The PDK used here is ASAP7 with modified .lib files: the timing, capacitance and power values were changed, while the .lef, .gds and wire RC files are unchanged. All results below are for the modified .lib, and differ from what the original PDK gives.

$ cat src/rtl/uart_tx_arbiter.sv
// Round-robin arbiter sharing one uart_tx between NREQ byte producers.
// Frames are timed internally since uart_tx exposes no completion flag.
module uart_tx_arbiter #(
  parameter int unsigned NREQ         = 2,
  parameter int unsigned DW           = 8,
  parameter int unsigned CLOCK        = 100_000_000,
  parameter int unsigned BAUD_RATE    = 115_200,
  parameter int unsigned BAUD_COUNTER = CLOCK / BAUD_RATE,
  parameter int unsigned FRAME_BITS   = DW + 2,
  parameter int unsigned FRAME_CYCLES = BAUD_COUNTER * FRAME_BITS,
  parameter int unsigned GAP_CYCLES   = BAUD_COUNTER
) (
  input  logic                    clk_i,
  input  logic                    rst_i,
  input  logic                    en_i,
  input  logic [NREQ-1:0]         req_valid_i,
  input  logic [NREQ*DW-1:0]      req_data_i,
  output logic [NREQ-1:0]         req_ready_o,
  output logic                    cs_o,
  output logic [DW-1:0]           data_o,
  output logic                    byte_ready_o,
  output logic                    t_byte_o,
  output logic                    busy_o,
  output logic [$clog2(NREQ)-1:0] grant_id_o
);

  localparam int unsigned IW   = $clog2(NREQ);
  localparam int unsigned CMAX = (FRAME_CYCLES > GAP_CYCLES) ? FRAME_CYCLES : GAP_CYCLES;
  localparam int unsigned CW   = $clog2(CMAX + 1);

  localparam logic [2:0] StIdle  = 3'd0;
  localparam logic [2:0] StLoad  = 3'd1;
  localparam logic [2:0] StStart = 3'd2;
  localparam logic [2:0] StWait  = 3'd3;
  localparam logic [2:0] StGap   = 3'd4;

  logic [2:0]    state_q, state_d;
  logic [CW-1:0] cnt_q, cnt_d;
  logic [IW-1:0] rr_q, rr_d;
  logic [IW-1:0] gid_q, gid_d;
  logic [DW-1:0] data_q, data_d;

  logic [IW-1:0] pick, pick_hi, pick_lo;
  logic          found_hi, found_lo;
  logic [DW-1:0] pick_data;
  logic          accept;

  // Two-pass priority search: first valid at or above rr_q, else lowest below it.
  always_comb begin
    found_hi = 1'b0;
    found_lo = 1'b0;
    pick_hi  = '0;
    pick_lo  = '0;
    for (int i = NREQ - 1; i >= 0; i--) begin
      if (req_valid_i[i]) begin
        if (IW'(i) >= rr_q) begin
          found_hi = 1'b1;
          pick_hi  = IW'(i);
        end else begin
          found_lo = 1'b1;
          pick_lo  = IW'(i);
        end
      end
    end
    pick = found_hi ? pick_hi : pick_lo;
  end

  assign accept = (state_q == StIdle) && en_i && (found_hi || found_lo);

  always_comb begin
    pick_data   = '0;
    req_ready_o = '0;
    for (int i = 0; i < NREQ; i++) begin
      if (IW'(i) == pick) begin
        pick_data      = req_data_i[i*DW +: DW];
        req_ready_o[i] = accept;
      end
    end
  end

  always_comb begin
    state_d = state_q;
    cnt_d   = cnt_q;
    rr_d    = rr_q;
    gid_d   = gid_q;
    data_d  = data_q;
    case (state_q)
      StIdle: begin
        if (accept) begin
          data_d  = pick_data;
          gid_d   = pick;
          rr_d    = (pick == IW'(NREQ - 1)) ? '0 : pick + IW'(1);
          state_d = StLoad;
        end
      end
      StLoad:  state_d = StStart;
      StStart: begin
        cnt_d   = CW'(FRAME_CYCLES - 1);
        state_d = StWait;
      end
      StWait: begin
        if (cnt_q == '0) begin
          cnt_d   = CW'(GAP_CYCLES - 1);
          state_d = StGap;
        end else begin
          cnt_d = cnt_q - CW'(1);
        end
      end
      StGap: begin
        if (cnt_q == '0) begin
          state_d = StIdle;
        end else begin
          cnt_d = cnt_q - CW'(1);
        end
      end
      default: state_d = StIdle;
    endcase
  end

  always_ff @(posedge clk_i or negedge rst_i) begin
    if (!rst_i) begin
      state_q <= StIdle;
      cnt_q   <= '0;
      rr_q    <= '0;
      gid_q   <= '0;
      data_q  <= '0;
    end else begin
      state_q <= state_d;
      cnt_q   <= cnt_d;
      rr_q    <= rr_d;
      gid_q   <= gid_d;
      data_q  <= data_d;
    end
  end

  // Outputs decode straight from state so an asynchronous reset idles the line at once.
  assign busy_o       = (state_q != StIdle);
  assign cs_o         = busy_o;
  assign byte_ready_o = (state_q == StLoad);
  assign t_byte_o     = (state_q == StStart);
  assign data_o       = data_q;
  assign grant_id_o   = gid_q;

endmodule

$ cat config.mk
export PLATFORM = asap7
export DESIGN_NAME = uart_tx_arbiter
export DESIGN_NICKNAME = d
export VERILOG_FILES = /design/src/rtl/uart_tx_arbiter.sv
export SDC_FILE = /design/constraint.sdc
export NUM_CORES = 1
export LEC_CHECK = 0
export BUFFER_PORTS_ARGS = -buffer_cell BUFx2_ASAP7_75t_R
export CAP_MARGIN = 20
export CORE_MARGIN = 1.2
export CORE_UTILIZATION = 55
export CORNER = WC
export CTS_CLUSTER_DIAMETER = 25
export DETAILED_ROUTE_END_ITERATION = 16
export PLACE_DENSITY = 0.89
export SLEW_MARGIN = 20
export SYNTH_ARGS = -nofsm -noshare
export SYNTH_HDL_FRONTEND = slang
export SYNTH_SLANG_ARGS = --single-unit
export WC_NLDM_LIB_FILES = /design/modified/asap7sc7p5t_AO_RVT_SS_nldm_211120.lib /design/modified/asap7sc7p5t_INVBUF_RVT_SS_nldm_220122.lib /design/modified/asap7sc7p5t_OA_RVT_SS_nldm_211120.lib /design/modified/asap7sc7p5t_SIMPLE_RVT_SS_nldm_211120.lib /design/modified/asap7sc7p5t_SEQ_RVT_SS_nldm_220123.lib
$ cat constraint.sdc
# times in ps, capacitances in fF
create_clock -name clk_i -period 530 [get_ports clk_i]
set_input_delay 53 -clock clk_i [delete_from_list [all_inputs] [get_ports clk_i]]
set_output_delay 53 -clock clk_i [all_outputs]
set_load 3 [all_outputs]
$ cat asap7_excerpts/config.mk
# From asap7/config.mk (excerpt)
# A value set with ?= is a default, which the design's own settings replace.
export DONT_USE_CELLS          = *x1p*_ASAP7* *xp*_ASAP7*
export DONT_USE_CELLS          += SDF* ICG*
export IO_PLACER_H             ?= M4
export IO_PLACER_V             ?= M5
export PLACE_DENSITY ?= 0.60
export MIN_ROUTING_LAYER       ?= M2
export MIN_CLK_ROUTING_LAYER   ?= M4
export MAX_ROUTING_LAYER       ?= M7
$ cat asap7_excerpts/tech.lef
# From asap7/lef/asap7_tech_1x_201209.lef (excerpt)
LAYER M2
  TYPE ROUTING ;
  DIRECTION HORIZONTAL ;
  WIDTH 0.018 ;
  PITCH 0.045 0.036 ;
END M2
LAYER M3
  TYPE ROUTING ;
  DIRECTION VERTICAL ;
  PITCH 0.036 ;
  WIDTH 0.018 ;
END M3
LAYER M4
  TYPE ROUTING ;
  DIRECTION HORIZONTAL ;
  PITCH 0.048 ;
  WIDTH 0.024 ;
END M4
LAYER M5
  TYPE ROUTING ;
  DIRECTION VERTICAL ;
  PITCH 0.048 ;
  WIDTH 0.024 ;
END M5
LAYER M6
  TYPE ROUTING ;
  DIRECTION HORIZONTAL ;
  PITCH 0.064 ;
  WIDTH 0.032 ;
END M6
LAYER M7
  TYPE ROUTING ;
  DIRECTION VERTICAL ;
  PITCH 0.064 ;
  WIDTH 0.032 ;
  TYPE ROUTING ;
  DIRECTION VERTICAL ;
END M7
# From asap7/lef/asap7sc7p5t_28_R_1x_220121a.lef (excerpt)
SITE asap7sc7p5t
  CLASS CORE ;
  SIZE 0.054 BY 0.270 ;
END asap7sc7p5t
$ cat asap7_excerpts/setRC.tcl
# From asap7/setRC.tcl (excerpt)
# kohm/um and fF/um, for estimates until the routed wires are extracted.
set_layer_rc -layer M2 -resistance 4.62311E-02 -capacitance 1.84542E-01
set_layer_rc -layer M3 -resistance 3.63251E-02 -capacitance 1.53955E-01
set_layer_rc -layer M4 -resistance 2.03083E-02 -capacitance 1.89434E-01
set_layer_rc -layer M5 -resistance 1.93005E-02 -capacitance 1.71593E-01
set_layer_rc -layer M6 -resistance 1.18619E-02 -capacitance 1.76146E-01
set_layer_rc -layer M7 -resistance 1.25311E-02 -capacitance 1.47030E-01
set_wire_rc -signal -resistance 3.23151E-02 -capacitance 1.73323E-01
set_wire_rc -clock -resistance 5.13971E-02 -capacitance 1.44549E-01
$ cat asap7_excerpts/modified/cells.lib
/* modified .lib: these are not the original PDK's values */
/* An excerpt, not the whole library; the values are the modified ones that the flow read. Cells:
   for some kinds of gate, the type with the most total area after synthesis of run 1. Some cells of
   the worst setup path after layout of run 1 are included. Delay tables are given for some arcs of
   that path, cut to the rows and columns near its slews and loads. Where several tables fit an
   arc's edges, the slowest sets its delay; tables that set no delay on this path are left out.
   Further tables are examples, with their first few index points only. All files have the units and
   conditions of the first. Other cells, attributes and tables are omitted. */
/* /design/modified/asap7sc7p5t_AO_RVT_SS_nldm_211120.lib (modified) */
library (asap7sc7p5t_AO_RVT_SS_nldm_211120) {
  delay_model : table_lookup;
  capacitive_load_unit (1,ff);
  leakage_power_unit : "1pW";
  time_unit : "1ps";
  voltage_unit : "1V";
  input_threshold_pct_fall : 50;
  input_threshold_pct_rise : 50;
  nom_voltage : 0.63;
  output_threshold_pct_fall : 50;
  output_threshold_pct_rise : 50;
  slew_lower_threshold_pct_fall : 10;
  slew_lower_threshold_pct_rise : 10;
  slew_upper_threshold_pct_fall : 90;
  slew_upper_threshold_pct_rise : 90;
  lu_table_template (delay_template_7x7_x1) {
    variable_1 : input_net_transition;
    variable_2 : total_output_net_capacitance;
  }
  power_lut_template (power_template_7x7_x1) {
    variable_1 : input_transition_time;
    variable_2 : total_output_net_capacitance;
  }
  cell (AO21x1_ASAP7_75t_R) {
    area : 0.08748;
    leakage_power () {
      value : 2872.03;
    }
    pin (Y) {
      direction : output;
      function : "(A1 * A2) + (B)";
      internal_power () {
        related_pin : "B";
        when : "(!A1 * !A2)";
        rise_power (power_template_7x7_x1) {
          index_1 ("5, 10");
          index_2 ("0.72, 1.44");
          values ( \
            "0.147796, 0.152644", \
            "0.143515, 0.14855" \
          );
        }
      }
    }
    pin (A1) {
      direction : input;
      capacitance : 0.607117;
      rise_capacitance : 0.607117;
      fall_capacitance : 0.598331;
    }
    pin (A2) {
      direction : input;
      capacitance : 0.623337;
      rise_capacitance : 0.623057;
      fall_capacitance : 0.623337;
    }
    pin (B) {
      direction : input;
      capacitance : 0.624386;
      rise_capacitance : 0.619902;
      fall_capacitance : 0.624386;
    }
  }
  cell (AO32x2_ASAP7_75t_R) {
    area : 0.13122;
    pin (Y) {
      direction : output;
      function : "(A1 * A2 * A3) + (B1 * B2)";
      timing () {
        related_pin : "A3";
        timing_sense : positive_unate;
        timing_type : combinational;
        when : "(A1 * A2 * B1 * !B2)";
        cell_fall (delay_template_7x7_x1) {
          index_1 ("20, 40");
          index_2 ("1.44, 2.88, 5.76");
          values ( \
            "72.3506, 79.9417, 92.0122", \
            "78.4405, 86.0752, 98.1314" \
          );
        }
      }
    }
    pin (A1) {
      direction : input;
      capacitance : 0.558383;
      rise_capacitance : 0.555101;
      fall_capacitance : 0.558383;
    }
    pin (A2) {
      direction : input;
      capacitance : 0.4523;
      rise_capacitance : 0.4523;
      fall_capacitance : 0.44859;
    }
    pin (A3) {
      direction : input;
      capacitance : 0.508043;
      rise_capacitance : 0.508043;
      fall_capacitance : 0.503279;
    }
    pin (B1) {
      direction : input;
      capacitance : 0.492026;
      rise_capacitance : 0.4919;
      fall_capacitance : 0.492026;
    }
    pin (B2) {
      direction : input;
      capacitance : 0.440506;
      rise_capacitance : 0.440506;
      fall_capacitance : 0.436235;
    }
  }
}
/* /design/modified/asap7sc7p5t_INVBUF_RVT_SS_nldm_220122.lib (modified) */
library (asap7sc7p5t_INVBUF_RVT_SS_nldm_211120) {
  lu_table_template (delay_template_7x7_x1) {
    variable_1 : input_net_transition;
    variable_2 : total_output_net_capacitance;
  }
  cell (BUFx2_ASAP7_75t_R) {
    area : 0.0729;
    leakage_power () {
      value : 4714.75;
    }
    pin (Y) {
      direction : output;
      function : "A";
      timing () {
        related_pin : "A";
        timing_sense : positive_unate;
        timing_type : combinational;
        cell_rise (delay_template_7x7_x1) {
          index_1 ("5, 10, 20");
          index_2 ("1.44, 2.88");
          values ( \
            "23.4308, 28.5166", \
            "25.252, 30.3606", \
            "28.7011, 33.7636" \
          );
        }
      }
    }
    pin (A) {
      direction : input;
      capacitance : 0.633125;
      rise_capacitance : 0.633125;
      fall_capacitance : 0.632969;
    }
  }
  cell (INVx1_ASAP7_75t_R) {
    area : 0.04374;
    leakage_power () {
      value : 1739.61;
    }
    pin (Y) {
      direction : output;
      function : "!A";
      timing () {
        related_pin : "A";
        timing_sense : negative_unate;
        timing_type : combinational;
        cell_rise (delay_template_7x7_x1) {
          index_1 ("5, 10");
          index_2 ("0.72, 1.44, 2.88");
          values ( \
            "11.2277, 16.5243, 26.9829", \
            "13.2272, 18.5604, 29.0309" \
          );
        }
      }
    }
    pin (A) {
      direction : input;
      capacitance : 0.706095;
      rise_capacitance : 0.706095;
      fall_capacitance : 0.705297;
    }
  }
}
/* /design/modified/asap7sc7p5t_OA_RVT_SS_nldm_211120.lib (modified) */
library (asap7sc7p5t_OA_RVT_SS_nldm_211120) {
  lu_table_template (delay_template_7x7_x1) {
    variable_1 : input_net_transition;
    variable_2 : total_output_net_capacitance;
  }
  power_lut_template (power_template_7x7_x1) {
    variable_1 : input_transition_time;
    variable_2 : total_output_net_capacitance;
  }
  cell (OA21x2_ASAP7_75t_R) {
    area : 0.10206;
    leakage_power () {
      value : 5665.19;
    }
    pin (Y) {
      direction : output;
      function : "(A1 * B) + (A2 * B)";
      timing () {
        related_pin : "A1";
        timing_sense : positive_unate;
        timing_type : combinational;
        cell_rise (delay_template_7x7_x1) {
          index_1 ("5, 10, 20");
          index_2 ("1.44, 2.88, 5.76");
          values ( \
            "22.044, 26.2796, 33.6724", \
            "23.1617, 27.4032, 34.7984", \
            "25.6819, 29.9031, 37.3039" \
          );
        }
      }
      internal_power () {
        related_pin : "B";
        when : "(!A1 * A2)";
        rise_power (power_template_7x7_x1) {
          index_1 ("5, 10");
          index_2 ("1.44, 2.88, 5.76");
          values ( \
            "0.216117, 0.225611, 0.234456", \
            "0.213093, 0.222252, 0.23125" \
          );
        }
      }
    }
    pin (A1) {
      direction : input;
      capacitance : 0.513005;
      rise_capacitance : 0.508331;
      fall_capacitance : 0.513005;
    }
    pin (A2) {
      direction : input;
      capacitance : 0.542924;
      rise_capacitance : 0.542924;
      fall_capacitance : 0.542145;
    }
    pin (B) {
      direction : input;
      capacitance : 0.531608;
      rise_capacitance : 0.531608;
      fall_capacitance : 0.525547;
    }
  }
}
/* /design/modified/asap7sc7p5t_SIMPLE_RVT_SS_nldm_211120.lib (modified) */
library (asap7sc7p5t_SIMPLE_RVT_SS_nldm_211120) {
  lu_table_template (delay_template_7x7_x1) {
    variable_1 : input_net_transition;
    variable_2 : total_output_net_capacitance;
  }
  cell (AND3x1_ASAP7_75t_R) {
    area : 0.08748;
    leakage_power () {
      value : 1884.75;
    }
    pin (Y) {
      direction : output;
      function : "(A * B * C)";
    }
    pin (A) {
      direction : input;
      capacitance : 0.532208;
      rise_capacitance : 0.530635;
      fall_capacitance : 0.532208;
    }
    pin (B) {
      direction : input;
      capacitance : 0.495799;
      rise_capacitance : 0.495799;
      fall_capacitance : 0.486924;
    }
    pin (C) {
      direction : input;
      capacitance : 0.495033;
      rise_capacitance : 0.495033;
      fall_capacitance : 0.484443;
    }
  }
  cell (AND5x2_ASAP7_75t_R) {
    area : 0.2916;
    pin (Y) {
      direction : output;
      function : "(A * B * C * D * E)";
      timing () {
        related_pin : "D";
        timing_sense : positive_unate;
        timing_type : combinational;
        cell_rise (delay_template_7x7_x1) {
          index_1 ("20, 40, 80, 160");
          index_2 ("5.76, 11.52");
          values ( \
            "88.6329, 112.379", \
            "93.5803, 117.38", \
            "101.67, 125.487", \
            "113.372, 137.899" \
          );
        }
      }
      timing () {
        related_pin : "E";
        timing_sense : positive_unate;
        timing_type : combinational;
        cell_rise (delay_template_7x7_x1) {
          index_1 ("20, 40, 80");
          index_2 ("5.76, 11.52, 23.04");
          values ( \
            "88.9258, 112.734, 156.421", \
            "93.4205, 117.167, 160.898", \
            "100.523, 124.415, 168.142" \
          );
        }
      }
    }
    pin (A) {
      direction : input;
      capacitance : 0.90289;
      rise_capacitance : 0.900383;
      fall_capacitance : 0.90289;
    }
    pin (B) {
      direction : input;
      capacitance : 0.85855;
      rise_capacitance : 0.85855;
      fall_capacitance : 0.8286;
    }
    pin (C) {
      direction : input;
      capacitance : 0.884946;
      rise_capacitance : 0.884946;
      fall_capacitance : 0.854379;
    }
    pin (D) {
      direction : input;
      capacitance : 0.855525;
      rise_capacitance : 0.855525;
      fall_capacitance : 0.817865;
    }
    pin (E) {
      direction : input;
      capacitance : 0.842028;
      rise_capacitance : 0.842028;
      fall_capacitance : 0.805289;
    }
  }
  cell (NAND2x1_ASAP7_75t_R) {
    area : 0.08748;
    leakage_power () {
      value : 1611.44;
    }
    pin (Y) {
      direction : output;
      function : "(!A) + (!B)";
      timing () {
        related_pin : "A";
        timing_sense : negative_unate;
        timing_type : combinational;
        cell_rise (delay_template_7x7_x1) {
          index_1 ("5, 10, 20");
          index_2 ("0.72, 1.44, 2.88");
          values ( \
            "14.3414, 18.8888, 27.7922", \
            "15.9167, 20.5032, 29.4434", \
            "19.3061, 23.8648, 32.8053" \
          );
        }
      }
    }
    pin (A) {
      direction : input;
      capacitance : 1.21162;
      rise_capacitance : 1.21162;
      fall_capacitance : 1.16907;
    }
    pin (B) {
      direction : input;
      capacitance : 1.21102;
      rise_capacitance : 1.2109;
      fall_capacitance : 1.21102;
    }
  }
  cell (NOR2x2_ASAP7_75t_R) {
    area : 0.1458;
    leakage_power () {
      value : 3976.44;
    }
    pin (Y) {
      direction : output;
      function : "(!A * !B)";
      timing () {
        related_pin : "A";
        timing_sense : negative_unate;
        timing_type : combinational;
        cell_fall (delay_template_7x7_x1) {
          index_1 ("80, 160");
          index_2 ("1.44, 2.88");
          values ( \
            "29.4324, 35.2086", \
            "40.9119, 48.7492" \
          );
        }
      }
    }
    pin (A) {
      direction : input;
      capacitance : 2.15405;
      rise_capacitance : 2.09266;
      fall_capacitance : 2.15405;
    }
    pin (B) {
      direction : input;
      capacitance : 2.29339;
      rise_capacitance : 2.29339;
      fall_capacitance : 2.29039;
    }
  }
  cell (OR2x2_ASAP7_75t_R) {
    area : 0.08748;
    leakage_power () {
      value : 3187.26;
    }
    pin (Y) {
      direction : output;
      function : "(A) + (B)";
    }
    pin (A) {
      direction : input;
      capacitance : 0.619675;
      rise_capacitance : 0.608682;
      fall_capacitance : 0.619675;
    }
    pin (B) {
      direction : input;
      capacitance : 0.637736;
      rise_capacitance : 0.637736;
      fall_capacitance : 0.636418;
    }
  }
  cell (OR3x1_ASAP7_75t_R) {
    area : 0.08748;
    pin (Y) {
      direction : output;
      function : "(A) + (B) + (C)";
      timing () {
        related_pin : "C";
        timing_sense : positive_unate;
        timing_type : combinational;
        cell_fall (delay_template_7x7_x1) {
          index_1 ("20, 40, 80, 160");
          index_2 ("0.72, 1.44, 2.88");
          values ( \
            "56.9365, 63.7273, 74.8322", \
            "61.4526, 68.2354, 79.3024", \
            "68.7098, 75.7578, 87.0941", \
            "78.6653, 86.1974, 98.1133" \
          );
        }
      }
    }
    pin (A) {
      direction : input;
      capacitance : 0.719424;
      rise_capacitance : 0.719424;
      fall_capacitance : 0.718455;
    }
    pin (B) {
      direction : input;
      capacitance : 0.669283;
      rise_capacitance : 0.660645;
      fall_capacitance : 0.669283;
    }
    pin (C) {
      direction : input;
      capacitance : 0.669965;
      rise_capacitance : 0.658262;
      fall_capacitance : 0.669965;
    }
  }
  cell (TIEHIx1_ASAP7_75t_R) {
    area : 0.04374;
    leakage_power () {
      value : 1.65892;
    }
    pin (H) {
      direction : output;
      function : "1";
    }
  }
}
/* /design/modified/asap7sc7p5t_SEQ_RVT_SS_nldm_220123.lib (modified) */
library (asap7sc7p5t_SEQ_RVT_SS_nldm_220123) {
  lu_table_template (delay_template_7x7) {
    variable_1 : input_net_transition;
    variable_2 : total_output_net_capacitance;
  }
  power_lut_template (passive_power_template_7x1) {
    variable_1 : input_transition_time;
  }
  cell (DFFASRHQNx1_ASAP7_75t_R) {
    area : 0.37908;
    leakage_power () {
      value : 7728.47;
    }
    pin (QN) {
      direction : output;
      function : "IQN";
      timing () {
        related_pin : "CLK";
        timing_sense : non_unate;
        timing_type : rising_edge;
        cell_rise (delay_template_7x7) {
          index_1 ("40, 80");
          index_2 ("2.88, 5.76, 11.52");
          values ( \
            "124.857, 150.304, 194.598", \
            "137.286, 162.733, 207.015" \
          );
        }
      }
    }
    pin (CLK) {
      direction : input;
      capacitance : 0.394924;
      rise_capacitance : 0.394924;
      fall_capacitance : 0.39439;
      internal_power () {
        when : "(!D * !RESETN * !SETN * !QN)";
        rise_power (passive_power_template_7x1) {
          index_1 ("5, 10, 20");
          values ( \
            "0.273826, 0.271798, 0.268586" \
          );
        }
      }
    }
    pin (D) {
      direction : input;
      capacitance : 0.480308;
      rise_capacitance : 0.480308;
      fall_capacitance : 0.474741;
    }
    pin (RESETN) {
      direction : input;
      capacitance : 0.640663;
      rise_capacitance : 0.640663;
      fall_capacitance : 0.63797;
    }
    pin (SETN) {
      direction : input;
      capacitance : 0.934033;
      rise_capacitance : 0.934033;
      fall_capacitance : 0.933569;
    }
    ff (IQN,IQNN) {
      clear : "!SETN";
      clocked_on : "CLK";
      next_state : "!D";
      preset : "!RESETN";
    }
  }
}
# results with the modified .lib
# == Use of the excerpt's cells after synthesis of run 1 ==
# synth_cell_usage
lib_cell,n,area_um2
DFFASRHQNx1,27,10.235
AO21x1,14,1.225
OA21x2,12,1.225
INVx1,26,1.137
AND3x1,10,0.875
NAND2x1,8,0.700
AND5x2,2,0.583
BUFx2,7,0.510
OR2x2,4,0.350
NOR2x2,1,0.146
AO32x2,1,0.131
OR3x1,1,0.087
TIEHIx1,1,0.044
other types (18),43,5.293
all cells,157,22.541

# == Slew, load and delay along the final worst setup path of run 1 ==
# Extracted parasitics: loads include the wires, and delays are computed at the effective capacitance, not at the whole load.
# layout_launch
kind,register -> register
launch_clk_at_ps,70.7
# layout_path_arcs
lib_cell,pins,edge_in_out,wire_delay_in_ps,input_transition_ps,load_fF,arc_delay_ps,t_out_ps
DFFASRHQNx1,CLK to QN,rise to rise,0.0,59.5,2.96,131.6,202.2
AND5x2,D to Y,rise to rise,0.2,72.7,2.03,84.7,287.2
AND5x2,E to Y,rise to rise,0.2,34.6,9.53,106.7,394.0
NOR2x2,A to Y,rise to fall,2.2,99.2,2.67,37.4,433.6
OR3x1,C to Y,fall to fall,0.4,44.9,1.96,73.1,507.1
AO32x2,A3 to Y,fall to fall,0.1,39.5,0.61,73.9,581.1
# layout_capture
arrival_ps,581.2
required_ps,605.2
path_slack_ps,24.1

# results with the modified .lib
==> impl_metrics.tcl, run 1 <==
set metrics [dict create \
    drt-total-wl_um 438 \
    fmax_ghz 1.977 \
    die_w_um 8.801 \
    start_kind "flop" \
    rsz0062_at_grt "false" \
    required_ps 605 \
    min_path_type "primary input to async pin" \
    synth_area_sq_um 22.54 \
    gp_congestion 0.5026 \
    routed-wl-m4_um 36 \
    grt_pass1_wl_um 724 \
    dieArea_sq_um 77.46 \
    root_buffer "BUFx2" \
    rows 23 \
    io_buffers 35 \
    dr_wl_m3_um 216 \
    fill_cells 193 \
    cts_buffers 3 \
    setup_tns_ps 0 \
    period_minus_slack_ps 505.9 \
    synth_cells 157 \
    first_pass_iters 3 \
    reg2reg_to "cnt_q[7]" \
    fin_total_pwr_uw 265.3 \
    grt_usage_pct 7.156 \
    mostFrequentLayoutCell "BUFx2" \
    cts_tree "done" \
    clockBufferDepth 2 \
    syn_area_per_cell_sq_um 0.1436 \
    io_pins 36 \
    wl_m2_um 152 \
    clkTransAtPathRegs_ps 63 \
    viasPerCell 6.393 \
    start_util_pct 57.45 \
    p_per_area_nw_per_um2 9293 \
    fin_crit_sh_pct 95.46 \
    insertion_delay_ps 73 \
    status "finished clean" \
    final_cell_mix "BUFx2, DFFASRHQNx1, TIEHIx1, INVx1, AO21x1" \
    grt_start_max_net_pins 28 \
    crit_path_end_kind "flop" \
    worst-slew-pin-transition_ps 164.9 \
    reg2reg_slack_ps 24 \
    grt_pass1_vias 1630 \
    skew_ps 8.654 \
    overflow 0 \
    drc_errors 0 \
    p_leak_nw 556.2 \
    hold_violations 0 \
    ys_ff_latch 27 \
    worst-path-max-fanout 8 \
    core_sq_um 39.23 \
    path_class "flop to flop" \
    drtIter0Drc 40 \
    wl_per_cell_um 1.593 \
    cts.sinks 27 \
    ir_drop_mv 3.560 \
    max-slew-margin-rel_pct 48.48 \
    drtAntennaViolNets 0 \
    r2r_cells 5 \
    arrival_ps 581 \
    yosys.cell_types.count 31 \
    dp_hpwl_um 352.8 \
    design_area_sq_um 28.55 \
    yosysWarnings 1 \
    worstReg2RegStart "cnt_q[6]" \
    setup_viol 0 \
    post_dp_cell_area_sq_um 27.79 \
    crit_top_cell "AND5x2" \
    path_cells "AND5x2, AND5x2, NOR2x2, OR3x1, AO32x2" \
    dieHeight_um 8.801 \
    antennaDiodeCount 0 \
    area_delta_synth_final_pct 26.65 \
    num_vias 1758 \
    final_util_pct 72.76 \
    cts_max_level 1 \
    critPathMaxStageDelay_ps 132 \
    maxCapViolations 0 \
    final_nets 251 \
    drive_above_1_share_pct 41.48 \
    drv_slew 0 \
    cp_slowest_cell "DFFASRHQNx1" \
    ys_seq_area_share_pct 45.41 \
]
-- layout make-up --
type	instances	area (sq um)	share of cell area (%)
clock buffer	4	0.3353	1.175
inverter	26	1.137	3.984
multi-input combinational	95	10.64	37.28
sequential	27	10.24	35.85
tap	46	1.341	4.699
tie	27	1.181	4.137
timing repair buffer	50	3.674	12.87
-- through the flow --
| step | std cells | hold slack [ps] | setup WS (ps) |
|---|---|---|---|
| 6_report | 275 | 4.520 | 24.06 |
| 5_1_grt | 275 | 4.313 | 12.88 |
| 4_1_cts | 274 | 6.986 | 2.793 |
| 3_5_place_dp | 267 | 82.29 | 28.56 |
| 3_3_place_gp | 267 | 82.20 | 38.06 |
| 2_1_floorplan | 183 | 20.80 | 32.79 |
-- worst max path at each step --
stage	start	end	slack, ps	cells past startpoint
2_1_floorplan	cnt_q[4]	cnt_q[7]	33	5
3_3_place_gp	cnt_q[6]	cnt_q[7]	38	5
3_5_place_dp	cnt_q[6]	cnt_q[7]	29	5
4_1_cts	state_q[1]	req_ready_o[1]	3	5
5_1_grt	state_q[1]	cnt_q[7]	13	6
6_report	cnt_q[6]	cnt_q[7]	24	5
-- kinds of logic after synthesis --
| group | Yosys count | share of synthesized area (%) |
|---|---|---|
| AO/OA/AOI/OAI | 51 | 26.26 |
| AND/OR/NAND/NOR | 44 | 20.44 |
| buffers and inverters | 34 | 7.697 |
| flip-flops | 27 | 45.41 |
| other | 1 | 0.1940 |
-- Yosys cell counts (all sizes together) --
library cell / count / area share, %
AND5: 3 / 3.1
OR5: 1 / 0.52
AOI22: 1 / 0.65
NOR2: 2 / 1.0
TIEHI: 1 / 0.19
OA21: 12 / 5.4
OA211: 2 / 1.0
DFFASRHQN: 27 / 45
AO221: 1 / 0.65
AO22: 1 / 0.58
OAI21: 6 / 3.1
NAND2: 8 / 3.1
AND2: 8 / 3.1
AO222: 7 / 5.4
BUF: 8 / 2.7
OAI22: 2 / 1.3
INV: 26 / 5.0
AOI21: 4 / 2.1
AND4: 2 / 0.97
AO21: 14 / 5.4
OR2: 5 / 2.1
OR3: 1 / 0.39
AO32: 1 / 0.58
OR4: 3 / 1.4
AND3: 11 / 4.8
-- worst max-delay path: cells and delay by family, from the launching register on --
family           cells  cell delay [ps]
flip-flops           1              132
AO/OA/AOI/OAI        1               74
AND/OR/NAND/NOR      4              302
-- report_power, final --
part           switching [mW]  internal [mW]  total (mW)
registers             0.00721         0.0772      0.0846
logic                  0.0716         0.0885       0.161
clock network          0.0130        0.00711      0.0202
total                  0.0919          0.173       0.265
-- sequential cells by signal, summed over array words and instances (netlist names) --
signal      flops
cnt_q          14
data_o          8
state_q         3
grant_id_o      1
rr_q            1
-- layer usage --
metal | global-route usage [%] | share of wire, % | vias up
M7 | 0 | 0 | -
M6 | 0 | 0 | 0
M5 | 3.113 | 7.5 | 0
M4 | 1.599 | 8.2 | 41
M3 | 14.49 | 49 | 118
M2 | 15.72 | 35 | 931
M1 | - | - | 668
-- timing repair --
action,in CTS,in global routing
setup buffers,2,1
hold endpoints to repair,27,0
hold buffers,1,0
gates resized for setup,0,2
endpoints found under the setup margin,2,2
cloned,0,0
Note: power is estimated with default switching activity, not from simulation.
==> run 2: changes to the inputs <==
- BUFFER_PORTS_ARGS: -buffer_cell BUFx2_ASAP7_75t_R -> default
- CORE_UTILIZATION: 55 -> 56
- DONT_BUFFER_PORTS: default -> 1
- PLACE_DENSITY: 0.89 -> 0.85
- clock period: 530 -> 420 ps (I/O delays scaled with it)
# results with the modified .lib
==> run 2 against run 1 <==
The flow now finishes with violations (setup timing); sequential share of layout area is 5.4 points lower; count of clock-buffer cells in the layout shrank 1; total power is 52% higher; sequential power up 28%; non-clock buffer count rose by 47; critical path depth rose by 1; via count rose by 27%; sequential cell count stayed put; wire length grew 65%; global-route usage is 3.9 points higher.
==> impl_metrics.tcl, run 2 (synthesis results as in run 1) <==
set metrics [dict create \
    status "complete, but fails checks" \
    failed_checks "setup timing" \
    largest_reg_flops 14 \
    max-slew-margin-rel_pct 49.01 \
    dr_wl_m3_um 382 \
    dp_hpwl_um 390.3 \
    fmax_ghz 2.109 \
    ir_drop_mv 5.159 \
    routed.top_layer "M5" \
    p_per_area_nw_per_um2 11980 \
    path_class "flop to output port" \
    skew_ps 10.03 \
    top_register "cnt_q" \
    gp_congestion 0.5147 \
    clkTransAtPathRegs_ps 72 \
    drtAntennaViolNets 0 \
    antennaDiodeCount 0 \
    area_delta_synth_final_pct 49.22 \
    root_buffer "BUFx2" \
    grt_pass1_vias 2040 \
    first_pass_iters 4 \
    r2r_cells 7 \
    wl_per_cell_um 2.253 \
    wl_m2_um 192 \
    io_buffers 0 \
    cts_buffers 3 \
    mostFrequentLayoutCell "BUFx2" \
    core_sq_um 37.21 \
    holdPathStages 4 \
    fin_hold_ws_ps 6.125 \
    final_nets 298 \
    grt_usage_pct 11.01 \
    viasPerCell 6.956 \
    rsz0062_at_grt "true" \
    worst-slew-pin-transition_ps 163.2 \
    drtIter0Drc 51 \
    start_kind "flop" \
    p_leak_nw 847.4 \
    worst-path-max-fanout 3 \
    dieArea_sq_um 76.46 \
    num_vias 2226 \
    insertion_delay_ps 78 \
    setup_tns_ps -591.5 \
    cts.sinks 27 \
    routed-wl-m4_um 86 \
    final_cell_mix "BUFx2, DFFASRHQNx1, TIEHIx1, INVx1, BUFx3" \
    die_w_um 8.744 \
    crit_path_end_kind "output port" \
    maxCapViolations 0 \
    grt_start_max_net_pins 28 \
    setup_viol 24 \
    fin_crit_sh_pct 112.9 \
    drt-total-wl_um 721 \
    rows 22 \
    dieHeight_um 8.744 \
    min_path_type "primary input to flop" \
    period_minus_slack_ps 474.1 \
    start_util_pct 60.58 \
    clockBufferDepth 2 \
    overflow 0 \
    grt_pass1_wl_um 1044 \
    fin_ws_ps -54.13 \
    io_pins 36 \
    hold_violations 0 \
    drv_slew 0 \
    required_ps 378 \
    cts_tree "done" \
    drive_above_1_share_pct 55.80 \
    cts_max_level 1 \
    drc_errors 0 \
    arrival_ps 432 \
]
[run 2: changes by cell type in the layout (fill, tap and decap cells not counted), moves of 5 or more]
cell    change
BUFx6f      +9
BUFx3      +12
INVx1       -5
BUFx2      +25
INVx2       +5
[run 2: worst max-delay path, cell delays in order (launching register included)]
cell         delay [ps]
DFFASRHQNx1         123
BUFx6f               36
AND3x1               48
AND2x2               47
OA21x2               32
AND2x4               38
BUFx6f               28
[run 2: path summary, 6_finish.rpt]
path	start	endpoint	slack, ps
worst max-delay path	state_q[2]	req_ready_o[0]	-54
worst min-delay path	req_valid_i[0]	rr_q	6
worst max register to register	state_q[2]	cnt_q[6]	-53
worst min register to register	rr_q	rr_q	105
max in group asynchronous	rst_i	cnt_q[2]	357
min in group asynchronous	rst_i	cnt_q[1]	12
[run 2: final cells by class]
| cell class | count | area (sq um) |
|---|---|---|
| multi-input combinational | 95 | 11.31 |
| sequential | 27 | 10.24 |
| clock buffer | 3 | 0.2187 |
| clock inverter | 1 | 0.07290 |
| timing repair buffer | 97 | 8.121 |
| tie | 27 | 1.181 |
| fill | 114 | 3.572 |
| inverter | 26 | 1.210 |
| tap | 44 | 1.283 |
[run 2: per-layer routing]
metal	up-vias	GRT usage [%]
M1	762	-
M5	0	5.208
M2	1168	19.76
M7	-	0
M6	0	0
M4	60	2.982
M3	236	25.38
[run 2: stage by stage]
step	worst slack, ps	std cells	power, mW	instance area [sq um]	util, %
after detailed placement	-36.60	258	0.3165	27.51	73.94
after global routing	-63.82	320	0.4116	33.64	90.40
after floorplan	-50.06	183	0.2821	23.91	-
after global placement	-19.59	258	0.3124	27.51	73.94
final	-54.13	320	0.4030	33.64	90.40
after CTS	-30.62	309	0.3728	32.22	86.60
[run 2: repair_timing]
action,CTS,global route
endpoints found under the setup margin,19,27
pin swaps,12,5
gates resized for setup,29,17
hold endpoints to repair,36,8
hold buffers,29,8
setup buffers,18,5
[run 2: where the power goes]
| part | switching (mW) | internal (mW) |
|---|---|---|
| Sequential | 0.00994 | 0.0974 |
| Clock | 0.0186 | 0.00707 |
| Combinational | 0.118 | 0.152 |
| Total | 0.146 | 0.256 |
